File: src/rtl/mmio_uart_tx.sv
// mmio_uart_tx: memory-mapped 8N1 UART transmitter for the CPU bus.
//
// Register window (4 bytes at BASE_ADDR):
//   +0 DATA   write: push byte into TX FIFO (dropped when full); read: 8'h00
//   +1 STATUS read-only: {3'b0, irq_enable, overflow, fifo_empty, fifo_full, busy}
//   +2 CTRL   write: clears sticky overflow; read: 8'h00
//   +3 reserved, reads 8'h00, writes ignored
// Reads are registered: a hit read strobe loads mem_data_out and raises mem_sel
// for exactly one cycle on the following edge.
//
// Optional feature macro: MMIO_UART_TX_IRQ_EN
//   Adds output irq and CTRL bit0 irq_enable (also visible as STATUS bit4).
//   irq is registered: irq_enable && fifo_empty && shifter idle.
//
// Parameter constraints: BASE_ADDR[1:0] == 0, CLKS_PER_BIT >= 2,
// FIFO_DEPTH a power of 2 and >= 2.
module mmio_uart_tx #(
  parameter logic [15:0] BASE_ADDR    = 16'hE000,
  parameter int          CLKS_PER_BIT = 868,
  parameter int          FIFO_DEPTH   = 4
) (
  input  logic        clk,
  input  logic        reset,
  input  logic [15:0] mem_address,
  input  logic        mem_read,
  input  logic        mem_write,
  input  logic [7:0]  mem_data_in,
  output logic [7:0]  mem_data_out,
  output logic        mem_sel,
  output logic        uart_tx
`ifdef MMIO_UART_TX_IRQ_EN
  ,
  output logic        irq
`endif
);

  localparam int PTR_W  = $clog2(FIFO_DEPTH);
  localparam int CNT_W  = PTR_W + 1;
  localparam int BAUD_W = (CLKS_PER_BIT > 1) ? $clog2(CLKS_PER_BIT) : 1;

  localparam logic [BAUD_W-1:0] BAUD_LAST  = BAUD_W'(CLKS_PER_BIT - 1);
  localparam logic [CNT_W-1:0]  FIFO_LIMIT = CNT_W'(FIFO_DEPTH);

  localparam logic [1:0] OFF_DATA   = 2'd0;
  localparam logic [1:0] OFF_STATUS = 2'd1;
  localparam logic [1:0] OFF_CTRL   = 2'd2;

  typedef enum logic [1:0] {
    ST_IDLE  = 2'd0,
    ST_START = 2'd1,
    ST_DATA  = 2'd2,
    ST_STOP  = 2'd3
  } state_t;

  // ---------------------------------------------------------------------------
  // Bus decode
  // ---------------------------------------------------------------------------
  logic       hit;
  logic [1:0] offset;
  logic       wr_data;
  logic       wr_ctrl;
  logic       rd_hit;

  assign hit     = (mem_address[15:2] == BASE_ADDR[15:2]);
  assign offset  = mem_address[1:0];
  assign wr_data = mem_write && hit && (offset == OFF_DATA);
  assign wr_ctrl = mem_write && hit && (offset == OFF_CTRL);
  assign rd_hit  = mem_read && hit;

  // ---------------------------------------------------------------------------
  // TX FIFO: circular buffer, power-of-2 depth so pointers wrap naturally
  // ---------------------------------------------------------------------------
  logic [7:0]       fifo_mem [FIFO_DEPTH];
  logic [PTR_W-1:0] wr_ptr;
  logic [PTR_W-1:0] rd_ptr;
  logic [CNT_W-1:0] count;
  logic             fifo_full;
  logic             fifo_empty;
  logic             push;
  logic             pop;
  logic             drop;
  logic             overflow;

  state_t           state_q;
  state_t           state_d;

  assign fifo_full  = (count == FIFO_LIMIT);
  assign fifo_empty = (count == '0);
  // The shifter consumes the head byte on its IDLE->START transition.
  assign pop        = (state_q == ST_IDLE) && !fifo_empty;
  // A simultaneous pop frees a slot, so a push into a full FIFO still lands.
  assign push       = wr_data && (!fifo_full || pop);
  assign drop       = wr_data && fifo_full && !pop;

  // FIFO storage write port.
  // NOTE: the data array has no reset; only pointers and count define which
  // entries are valid, so clearing the storage would add logic for nothing.
  always_ff @(posedge clk) begin
    if (push) begin
      fifo_mem[wr_ptr] <= mem_data_in;
    end
  end

  // FIFO pointers and occupancy count.
  // NOTE: sequential state is updated only with non-blocking assignments so
  // every flop samples the pre-edge values of its peers.
  always_ff @(posedge clk) begin
    if (reset) begin
      wr_ptr <= '0;
      rd_ptr <= '0;
      count  <= '0;
    end else begin
      if (push) wr_ptr <= wr_ptr + PTR_W'(1);
      if (pop)  rd_ptr <= rd_ptr + PTR_W'(1);
      case ({push, pop})
        2'b10:   count <= count + CNT_W'(1);
        2'b01:   count <= count - CNT_W'(1);
        default: count <= count;
      endcase
    end
  end

  // Sticky overflow: set on a dropped write, cleared by any CTRL write.
  always_ff @(posedge clk) begin
    if (reset) begin
      overflow <= 1'b0;
    end else if (wr_ctrl) begin
      overflow <= 1'b0;
    end else if (drop) begin
      overflow <= 1'b1;
    end
  end

  // ---------------------------------------------------------------------------
  // Optional interrupt
  // ---------------------------------------------------------------------------
  logic irq_en_bit;

`ifdef MMIO_UART_TX_IRQ_EN
  logic irq_enable;

  // CTRL bit0 holds the interrupt enable.
  always_ff @(posedge clk) begin
    if (reset) begin
      irq_enable <= 1'b0;
    end else if (wr_ctrl) begin
      irq_enable <= mem_data_in[0];
    end
  end

  // Registered "transmitter drained" interrupt.
  always_ff @(posedge clk) begin
    if (reset) begin
      irq <= 1'b0;
    end else begin
      irq <= irq_enable && fifo_empty && (state_q == ST_IDLE);
    end
  end

  assign irq_en_bit = irq_enable;
`else
  assign irq_en_bit = 1'b0;
`endif

  // ---------------------------------------------------------------------------
  // Register read path
  // ---------------------------------------------------------------------------
  logic       busy;
  logic [7:0] status;
  logic [7:0] rd_mux;

  assign busy   = (state_q != ST_IDLE);
  assign status = {3'b000, irq_en_bit, overflow, fifo_empty, fifo_full, busy};

  // Select read data by offset; only STATUS returns non-zero content.
  // NOTE: every always_comb output gets a default first so no path can
  // leave it unassigned and infer a latch.
  always_comb begin
    rd_mux = 8'h00;
    if (offset == OFF_STATUS) begin
      rd_mux = status;
    end
  end

  // One-cycle registered read response; data holds until the next hit read.
  always_ff @(posedge clk) begin
    if (reset) begin
      mem_data_out <= 8'h00;
      mem_sel      <= 1'b0;
    end else begin
      mem_sel <= rd_hit;
      if (rd_hit) begin
        mem_data_out <= rd_mux;
      end
    end
  end

  // ---------------------------------------------------------------------------
  // Serial shifter FSM
  // ---------------------------------------------------------------------------
  logic [BAUD_W-1:0] baud_cnt;
  logic [2:0]        bit_idx;
  logic [7:0]        shift;
  logic              baud_done;

  assign baud_done = (baud_cnt == BAUD_LAST);

  // State register.
  always_ff @(posedge clk) begin
    if (reset) begin
      state_q <= ST_IDLE;
    end else begin
      state_q <= state_d;
    end
  end

  // Next-state logic: each non-idle state lasts CLKS_PER_BIT cycles per bit.
  always_comb begin
    state_d = state_q;
    case (state_q)
      ST_IDLE:  if (!fifo_empty)                   state_d = ST_START;
      ST_START: if (baud_done)                     state_d = ST_DATA;
      ST_DATA:  if (baud_done && bit_idx == 3'd7)  state_d = ST_STOP;
      ST_STOP:  if (baud_done)                     state_d = ST_IDLE;
      default:                                     state_d = ST_IDLE;
    endcase
  end

  // Baud counter, bit index and shift register advance with the FSM.
  always_ff @(posedge clk) begin
    if (reset) begin
      baud_cnt <= '0;
      bit_idx  <= '0;
      shift    <= 8'h00;
    end else begin
      case (state_q)
        ST_IDLE: begin
          baud_cnt <= '0;
          bit_idx  <= '0;
          if (pop) begin
            shift <= fifo_mem[rd_ptr];
          end
        end
        ST_START: begin
          if (baud_done) begin
            baud_cnt <= '0;
            bit_idx  <= '0;
          end else begin
            baud_cnt <= baud_cnt + BAUD_W'(1);
          end
        end
        ST_DATA: begin
          if (baud_done) begin
            baud_cnt <= '0;
            bit_idx  <= bit_idx + 3'd1;
            shift    <= {1'b0, shift[7:1]};
          end else begin
            baud_cnt <= baud_cnt + BAUD_W'(1);
          end
        end
        ST_STOP: begin
          if (baud_done) begin
            baud_cnt <= '0;
          end else begin
            baud_cnt <= baud_cnt + BAUD_W'(1);
          end
        end
        default: begin
          baud_cnt <= '0;
          bit_idx  <= '0;
        end
      endcase
    end
  end

  // Line level decoded from registered state: low start bit, LSB-first data.
  always_comb begin
    uart_tx = 1'b1;
    case (state_q)
      ST_START: uart_tx = 1'b0;
      ST_DATA:  uart_tx = shift[0];
      default:  uart_tx = 1'b1;
    endcase
  end

endmodule
File: config.mk
export PLATFORM = asap7
export DESIGN_NAME = mmio_uart_tx
export DESIGN_NICKNAME = d
export VERILOG_FILES = /design/src/rtl/mmio_uart_tx.sv
export SDC_FILE = /design/constraint.sdc
export NUM_CORES = 1
export LEC_CHECK = 0
export BUFFER_PORTS_ARGS = -buffer_cell BUFx2_ASAP7_75t_R
export CAP_MARGIN = 0
export CELL_PAD_IN_SITES_DETAIL_PLACEMENT = 0
export CELL_PAD_IN_SITES_GLOBAL_PLACEMENT = 1
export CORE_ASPECT_RATIO = 0.9
export CORE_MARGIN = 2.5
export CORE_UTILIZATION = 47
export CORNER = TC
export CTS_CLUSTER_DIAMETER = 30
export DETAILED_ROUTE_END_ITERATION = 16
export PLACE_DENSITY_LB_ADDON = 0.1
export SLEW_MARGIN = 25
export SYNTH_ARGS = -nofsm -noshare
export SYNTH_HDL_FRONTEND = slang
export SYNTH_SLANG_ARGS = --single-unit
File: constraint.sdc
# times in ps, capacitances in fF
create_clock -name clk -period 410 [get_ports clk]
set_input_delay 82 -clock clk [delete_from_list [all_inputs] [get_ports clk]]
set_output_delay 82 -clock clk [all_outputs]
set_load 1 [all_outputs]
==> run summary, run 1 <==
Clk slew on worst S/H paths: 21 ps
Hold Slack: 36.3 ps
Routed vias: 3447
Setup tns final: 0 ps
Max-cap viol count: 0
Final Util: 53.7%
DR pass1 iterations: 2
CP max FO: 11
Crit path DAT: 265 ps
DR DRC count: 0
Grt ovf: 0
Clk buf depth: 2
First-pass GRT wire length: 1560 um
Cell Area, Synth: 50.5 um2
WP data required: 328 ps
CP Capture Type: primary output
Crit path cell chain: INVx1 > AND2x2 > NAND2x1 > OA21x2 > BUFx2
Reg2Reg Depth: 5
Initial drt markers: 79
Die H: 14.8 um
Finish-stage setup viols: 0
Worst Setup Start Kind: flip-flop
Total wire length: 978 um
H-tree depth: 3
Placed insts: 497
Antenna diodes: 0
Final period utilization: 84.7%
Critical R2R Capture: fifo_mem[3][6]$_DFFE_PP_
Crit path time final: 347 ps
Post-Place Cell Area: 53.7 um2
Die W: 15.9 um
Number of global-route vias before repair: 3177
Yosys cell types: 30
Flop-to-flop setup slack: 90 ps
Slew headroom: 50.2%
Commonest non-fill, non-tap cell in the layout: DFFHQNx1
Syn. warnings: 1
Slowest stage cell on the critical path: DFFHQNx1
Yosys reg bits: 70
CTS root buf: BUFx4
ANT nets after route: 0
Fin cells: 511
Max Fclk: 2880 MHz
Clock Skew: 3.41 ps
Pin count of the biggest net entering global routing: 23
Last element of the critical path: uart_tx
Core area: 103 um2
Power density cells: 9670 nW/um2
Syn avg cell area: 0.123 um2
RD Place Congestion: 0.530
Cts bufs inserted: 9
Initial Util: 49.2%
Hold WC Path Type: input pin to flip-flop
Worst vdd rail ir drop: 5.77 mV
Sequential fraction of the synthesis area: 40.4%
Setup bufs post-CTS: 0
Synth area leader: DFFHQNx1
Die area: 236 um2
CTS Hold Buffers Added: 0
Layout Nets: 466
Run status: finished clean
CTS-repair resized insts: 0
Crit path kind: flip-flop to primary output
Max stage delay on crit path: 72 ps
RSZ-0062 raised after global routing: false
Clock Sinks: 70
Gr usage total: 5.09%
Hold Path Stages: 2
Leak: 0.0533 uW
Final Hold Fails: 0
Final Cell Area: 55.1 um2
Most frequent cells in the layout: 70 x DFFHQNx1, 64 x INVx1, 46 x OA21x2
R2r startpoint: state_q[0]$_SDFFE_PP0P_
Setup crit start: state_q[1]$_SDFFE_PP0P_
Worst skew pair latency: 62 ps
DP HPWL: 701 um
Post-synth top area share: 40.4%
Pins over their slew limit: 0
CTS tree: done
Port bufs: 33
Avg Vias per Cell: 6.75
Share of cells above drive strength 1: 34.9%
Worst-Margin Slew: 159 ps
I/O Pins: 38
Rows: 35
Synth area leaders: DFFHQNx1 40%, OA21x2 9.3%, AO21x1 6.4%, OA211x2 6.2%, INVx1 5.5%
Synthesized instance count: 410
Drt wl/cell: 1.91 um
Area Overhead vs Synth: 9.10%
-- area by class of cell --
cell class                 count  area, um2
clock buffer                  13       1.30
clock inverter                 1     0.0729
fill                         590       47.5
inverter                      64       2.80
multi-input combinational    253       25.5
sequential                    70       20.4
tap                           70       2.04
tie                            4      0.175
timing repair buffer          36       2.73
-- stage by stage --
stage | total power (uW) | setup slack [ps]
global route | 552 | 49.7
finish | 532 | 62.9
detailed placement | 420 | 37.7
global placement | 419 | 41.4
CTS | 536 | 59.4
floorplan | 400 | 77.1
-- state kept, by name (all words and copies together), names as in the netlist, named ones only --
signal	count
rd_ptr	2
state_q	2
count	3
baud_cnt	10
wr_ptr	2
shift	8
fifo_mem	32
mem_data_out	4
bit_idx	3
overflow	1
mem_sel	1
-- kinds of logic after synthesis --
group	count (synthesis)	share of synthesized area, %
buffers and inverters	86	8.87
xor gates and xnor gates	5	1.59
other	1	0.0867
AOI/OAI and AO/OA	124	25.8
and+or+nand+nor	124	23.3
DFF	70	40.4
-- synthesized netlist by cell type --
master,n
OA21x2,46
XOR2x2,3
OA211x2,27
AND2x2,12
OR3x2,3
BUFx2,21
BUFx6f,1
AOI211x1,1
AND5x1,2
INVx1,64
TIELOx1,1
OAI22x1,4
AND3x2,1
AO32x1,1
OAI21x1,5
OR2x2,9
AO31x2,1
AOI21x1,2
AND4x1,3
AO21x1,37
OR4x1,8
NAND2x1,29
XNOR2x2,2
NOR3x1,4
AND3x1,15
NAND3x1,2
OR5x1,6
OR3x1,17
DFFHQNx1,70
NOR2x1,13
-- critical path: cells and delay by family (launching register included) --
kind | cells | cell delay, ps
and+or+nand+nor | 2 | 61
buffers and inverters | 2 | 47
AOI/OAI and AO/OA | 1 | 23
DFF | 1 | 72
-- metal layers --
layer | global-route usage (%) | routed length (um)
M2 | 11.8 | 425
M3 | 8.56 | 422
M4 | 3.36 | 102
M5 | 1.51 | 28
M6 | 0 | 0
M7 | 0 | 0
-- power by group --
part	switching, uW	internal [uW]	total, uW
Clock	67.9	54.1	122
Combinational	83.5	76.2	160
Sequential	22.4	228	251
-- how the worst min path moves through the flow --
stage | startpoint | slack (ps) | endpoint
CTS | mem_read | 34 | mem_sel$_SDFF_PP0_
detailed placement | mem_data_out[3]$_SDFFE_PP0P_ | 52 | mem_data_out[3]$_SDFFE_PP0P_
floorplan | mem_data_out[1]$_SDFFE_PP0P_ | 50 | mem_data_out[1]$_SDFFE_PP0P_
global placement | mem_data_out[1]$_SDFFE_PP0P_ | 52 | mem_data_out[1]$_SDFFE_PP0P_
finish | mem_read | 36 | mem_sel$_SDFF_PP0_
global route | mem_read | 32 | mem_sel$_SDFF_PP0_
Note: power is estimated with default switching activity, not from simulation.
==> inputs of run 2 (changes only) <==
- CORE_UTILIZATION: 47 -> 42
- clock period: 410 -> 306 ps (I/O delays scaled with it)
==> run 2 against run 1 <==
  * Cell area increased by 6.2%
  * Clock skew increased by 0.17 ps
  * Count of clock-buffer cells in the layout increased by 2
  * Critical path type is now flip-flop to flip-flop
  * Hold slack got worse by 21 ps
==> run summary, run 2 (synthesized netlist as in run 1, its figures left out) <==
Cts bufs inserted: 9
DR pass1 iterations: 3
Placed insts: 522
Antenna diodes: 0
Clk buf depth: 2
Final Util: 50.9%
Layout Nets: 490
Crit path cell chain: BUFx3 > AND2x2 > NOR3x1 > OR5x1 > OR3x1 > OA21x2
Final Hold Fails: 0
Initial drt markers: 64
Number of global-route vias before repair: 3348
DR DRC count: 0
Crit path DAT: 350 ps
Commonest non-fill, non-tap cell in the layout: DFFHQNx1
Flop-to-flop setup slack: 16 ps
Crit path time final: 290 ps
RD Place Congestion: 0.533
RSZ-0062 raised after global routing: false
R2r startpoint: state_q[1]$_SDFFE_PP0P_
Grt ovf: 0
Initial Util: 43.9%
First-pass GRT wire length: 1650 um
I/O Pins: 38
CTS Hold Buffers Added: 0
Core area: 115 um2
Drt wl/cell: 1.90 um
Critical R2R Capture: fifo_mem[3][3]$_DFFE_PP_
Worst skew pair latency: 63 ps
Slowest stage cell on the critical path: OR5x1
Reg2Reg Depth: 6
Clock Sinks: 70
CTS tree: done
Gr usage total: 5.00%
Max Fclk: 3450 MHz
Port bufs: 33
Routed vias: 3561
Leak: 0.0600 uW
Fin cells: 540
Max reg flops: 32
Worst Setup Start Kind: flip-flop
Avg Vias per Cell: 6.59
Final period utilization: 94.8%
Max-cap viol count: 0
Hold WC Path Type: input pin to flip-flop
Slew headroom: 71.9%
DP HPWL: 737 um
ANT nets after route: 0
Pin count of the biggest net entering global routing: 33
Crit path kind: flip-flop to flip-flop
Area Overhead vs Synth: 15.9%
Worst vdd rail ir drop: 3.98 mV
Hold Path Stages: 2
Share of cells above drive strength 1: 38.6%
WHS Endpoint: mem_sel$_SDFF_PP0_
Pins over their slew limit: 0
Die area: 255 um2
Run status: finished clean
Cell family with most CP delay: simple AND/OR/NAND/NOR gates
Most frequent cells in the layout: 70 x DFFHQNx1, 63 x INVx1, 46 x OA21x2
Worst-Margin Slew: 89.9 ps
Total wire length: 1020 um
Largest Register: fifo_mem
Hold path startpoint: mem_read
Power density cells: 13900 nW/um2
CTS root buf: BUFx4
Hold Slack: 15.3 ps
Largest registers: fifo_mem x32, baud_cnt x10, shift x8
Crit path buf inv count: 1
Die W: 16.6 um
WP data required: 366 ps
Total power: 814 uW
Die H: 15.4 um
Finish-stage setup viols: 0
Max stage delay on crit path: 63 ps
Rows: 37
CP max FO: 9
H-tree depth: 3
Clk slew on worst S/H paths: 22 ps
CP Capture Type: flip-flop
Clock Skew: 3.58 ps
==> run 2: changes by cell type in the layout (fill, tap and decap cells not counted) <==
cell	delta
AND2x2	-1
BUFx6f	+4
BUFx24	+1
BUFx3	+21
BUFx10	+4
INVx1	-1
BUFx2	-2
AND2x4	+1
BUFx4f	-2
==> run 2: power breakdown <==
part	leakage [uW]	internal, uW	total [uW]	switching (uW)
logic	0.0415	121	257	135
clock network	0.00309	143	239	95.9
registers	0.0154	305	319	13.4
==> run 2: repair_timing <==
action                                 in CTS  in global routing
resized for setup                           4                  3
pin swaps                                   0                  0
cloned                                      0                  0
endpoints found under the hold margin       0                  0
setup buffers                               3                  1
setup endpoints to repair                   1                  1
==> run 2: cell type report <==
type                       instances  area, um2
sequential                        70       20.4
multi-input combinational        253       25.6
tap                               74       2.16
inverter                          64       2.83
timing repair buffer              60       5.07
tie                                4      0.175
fill                             631       56.4
clock buffer                      15       2.25
==> run 2: worst max path at each step <==
stage                            startpoint  slack [ps]                       end  depth (start not counted)
floorplan                    mem_address[8]           3  fifo_mem[3][0]$_DFFE_PP_                          6
detailed placement           mem_address[8]         -23  fifo_mem[3][3]$_DFFE_PP_                          6
finish              state_q[1]$_SDFFE_PP0P_          16  fifo_mem[3][3]$_DFFE_PP_                          6
CTS                 state_q[1]$_SDFFE_PP0P_         0.5                   uart_tx                          7
global placement             mem_address[8]         -20  fifo_mem[3][5]$_DFFE_PP_                          6
global route        state_q[1]$_SDFFE_PP0P_           8  fifo_mem[3][3]$_DFFE_PP_                          6
==> run 2: per-stage QoR <==
step	instance area, um2	setup WS [ps]	setup TNS [ps]
floorplan	50.6	2.62	0
CTS	58.5	0.535	0
finish	58.5	15.8	0
global route	58.5	8.42	0
global placement	55.8	-19.6	-521
detailed placement	55.8	-22.9	-584
==> run 2: per-layer routing <==
metal / share of wire (%) / track usage (%) / wire length (um)
M7: 0 / 0 / 0
M6: 0 / 0 / 0
M5: 3.2 / 1.68 / 33
M4: 11 / 3.03 / 110
M3: 43 / 8.70 / 440
M2: 43 / 11.2 / 439
==> inputs of run 3 (changes only) <==
==> constraint.sdc (replaced) <==
# times in ps, capacitances in fF
create_clock -name clk -period 306 [get_ports clk]
set_input_delay 30.6 -clock clk [delete_from_list [all_inputs] [get_ports clk]]
set_output_delay 30.6 -clock clk [all_outputs]
set_load 1 [all_outputs]
==> run 3 against run 2 <==
  * Sequential share of layout area is 0.36 points higher
  * Sequential cell count unchanged
  * Via count rose by 0.28%
  * First-iteration DRC count rose by 88%
  * Critical endpoint unchanged
==> run summary, run 3 (synthesized netlist as in run 1, its figures left out) <==
Run status: finished clean
Hold path startpoint: reset
Rows: 37
WHS Endpoint: bit_idx[0]$_SDFFE_PP0P_
WP data required: 365 ps
Max-cap viol count: 0
CTS tree: done
Clock Skew: 4.06 ps
I/O Pins: 38
Die H: 15.4 um
Antenna diodes: 0
Area Overhead vs Synth: 14.7%
Clock Sinks: 70
Critical R2R Capture: fifo_mem[3][3]$_DFFE_PP_
GR Util M2: 11.2%
Core area: 115 um2
Gr busiest metal: M2
H-tree depth: 3
CP Capture Type: flip-flop
Largest registers: fifo_mem x32, baud_cnt x10, shift x8
Share of cells above drive strength 1: 39.1%
Pins over their slew limit: 0
RD Place Congestion: 0.525
Clk slew on worst S/H paths: 23 ps
Clk buf depth: 2
Post-Place Cell Area: 55.1 um2
Drt wl/cell: 1.85 um
RSZ-0062 raised after global routing: false
Hold Path Stages: 3
M4 GRT Util: 3.11%
DP HPWL: 726 um
Grt ovf: 0
ANT nets after route: 0
Placed insts: 515
Total power: 763 uW
Avg Vias per Cell: 6.55
Layout Nets: 494
Slew headroom: 75.7%
Final Cell Area: 57.9 um2
Commonest non-fill, non-tap cell in the layout: DFFHQNx1
Final Util: 50.4%
M3 usage: 8.26%
Total wire length: 1010 um
Fin cells: 545
Most frequent cells in the layout: 70 x DFFHQNx1, 64 x INVx1, 46 x OA21x2, 46 x BUFx2, 37 x AO21x1
Finish-stage setup viols: 0
Max reg flops: 32
Worst-Margin Slew: 77.8 ps
Leak: 0.0577 uW
Port bufs: 33
Crit path kind: flip-flop to flip-flop
Pin count of the biggest net entering global routing: 33
Worst vdd rail ir drop: 3.30 mV
CTS root buf: BUFx4
Worst Setup Start Kind: flip-flop
Crit path time final: 292 ps
Routed vias: 3571
Final Hold Fails: 0
Worst skew pair latency: 63 ps
Final period utilization: 95.3%
DR DRC count: 0
CP max FO: 9
Gr usage total: 4.86%
Die W: 16.6 um
Number of global-route vias before repair: 3305
Hold WC Path Type: input pin to flip-flop
Initial drt markers: 120
Die area: 255 um2
Reg2Reg Depth: 6
Flop-to-flop setup slack: 14 ps
DR pass1 iterations: 3
Power density cells: 13200 nW/um2
Initial Util: 43.9%
Cts bufs inserted: 9
Max Fclk: 3430 MHz
R2r startpoint: state_q[1]$_SDFFE_PP0P_
First-pass GRT wire length: 1620 um
Largest Register: fifo_mem
Crit path DAT: 351 ps
run 3: cell types whose count changed in the layout (fill, tap and decap cells not counted), moves of 2 or more:
cell and delta:
BUFx10 -2, BUFx2 +13, BUFx3 -5, BUFx6f -3
run 3: worst max-delay path, stage by stage (launching register included):
cell and delay (ps):
DFFHQNx1 61, BUFx3 23, AND2x2 25, NOR3x1 21
OR5x1 63, OR3x1 57, OA21x2 35
run 3: stage by stage:
step                TNS [ps]  setup WS, ps  hold slack, ps
floorplan                  0          23.0            32.5
global placement           0          1.64            51.9
detailed placement     -11.9         -1.74            51.6
CTS                        0          13.3            2.02
global route               0          5.20          0.0865
finish                     0          14.4            4.37
run 3: per-layer routing:
layer,up-vias,share of wire [%],routed length [um]
M1,1501,-,-
M2,1901,44,448
M3,143,42,426
M4,26,10,105
M5,0,3.0,30
M6,0,0,0
M7,-,0,0
run 3: worst max-delay path by stage:
stage	startpoint	end	slack, ps	cells past startpoint
after floorplan	state_q[0]$_SDFFE_PP0P_	fifo_mem[0][0]$_DFFE_PP_	23	7
after global placement	mem_address[8]	fifo_mem[3][5]$_DFFE_PP_	2	6
after detailed placement	mem_address[8]	fifo_mem[3][5]$_DFFE_PP_	-2	6
after CTS	state_q[1]$_SDFFE_PP0P_	fifo_mem[3][3]$_DFFE_PP_	13	6
after global routing	state_q[0]$_SDFFE_PP0P_	uart_tx	5	6
final	state_q[1]$_SDFFE_PP0P_	fifo_mem[3][3]$_DFFE_PP_	14	6
run 3: what timing repair did:
action | in CTS | in global routing
hold endpoints to repair | 34 | 0
hold buffers | 11 | 0
setup endpoints to repair | 1 | 0
setup buffers | 3 | 0
resized for setup | 0 | 0
run 3: layout make-up:
type	count	area (um2)
inverters	64	2.80
multi-input cells	253	25.5
well taps	74	2.16
fillers	626	57.0
clock inverters	2	0.146
clock buffers	14	1.59
tie cells	4	0.175
flip-flops and latches	70	20.4
repair buffers	64	5.07
run 3: report_power, final:
part           internal [uW]  leakage, uW  switching (uW)
logic                    118       0.0402             133
clock network           94.9      0.00211            97.2
registers                305       0.0154            14.6
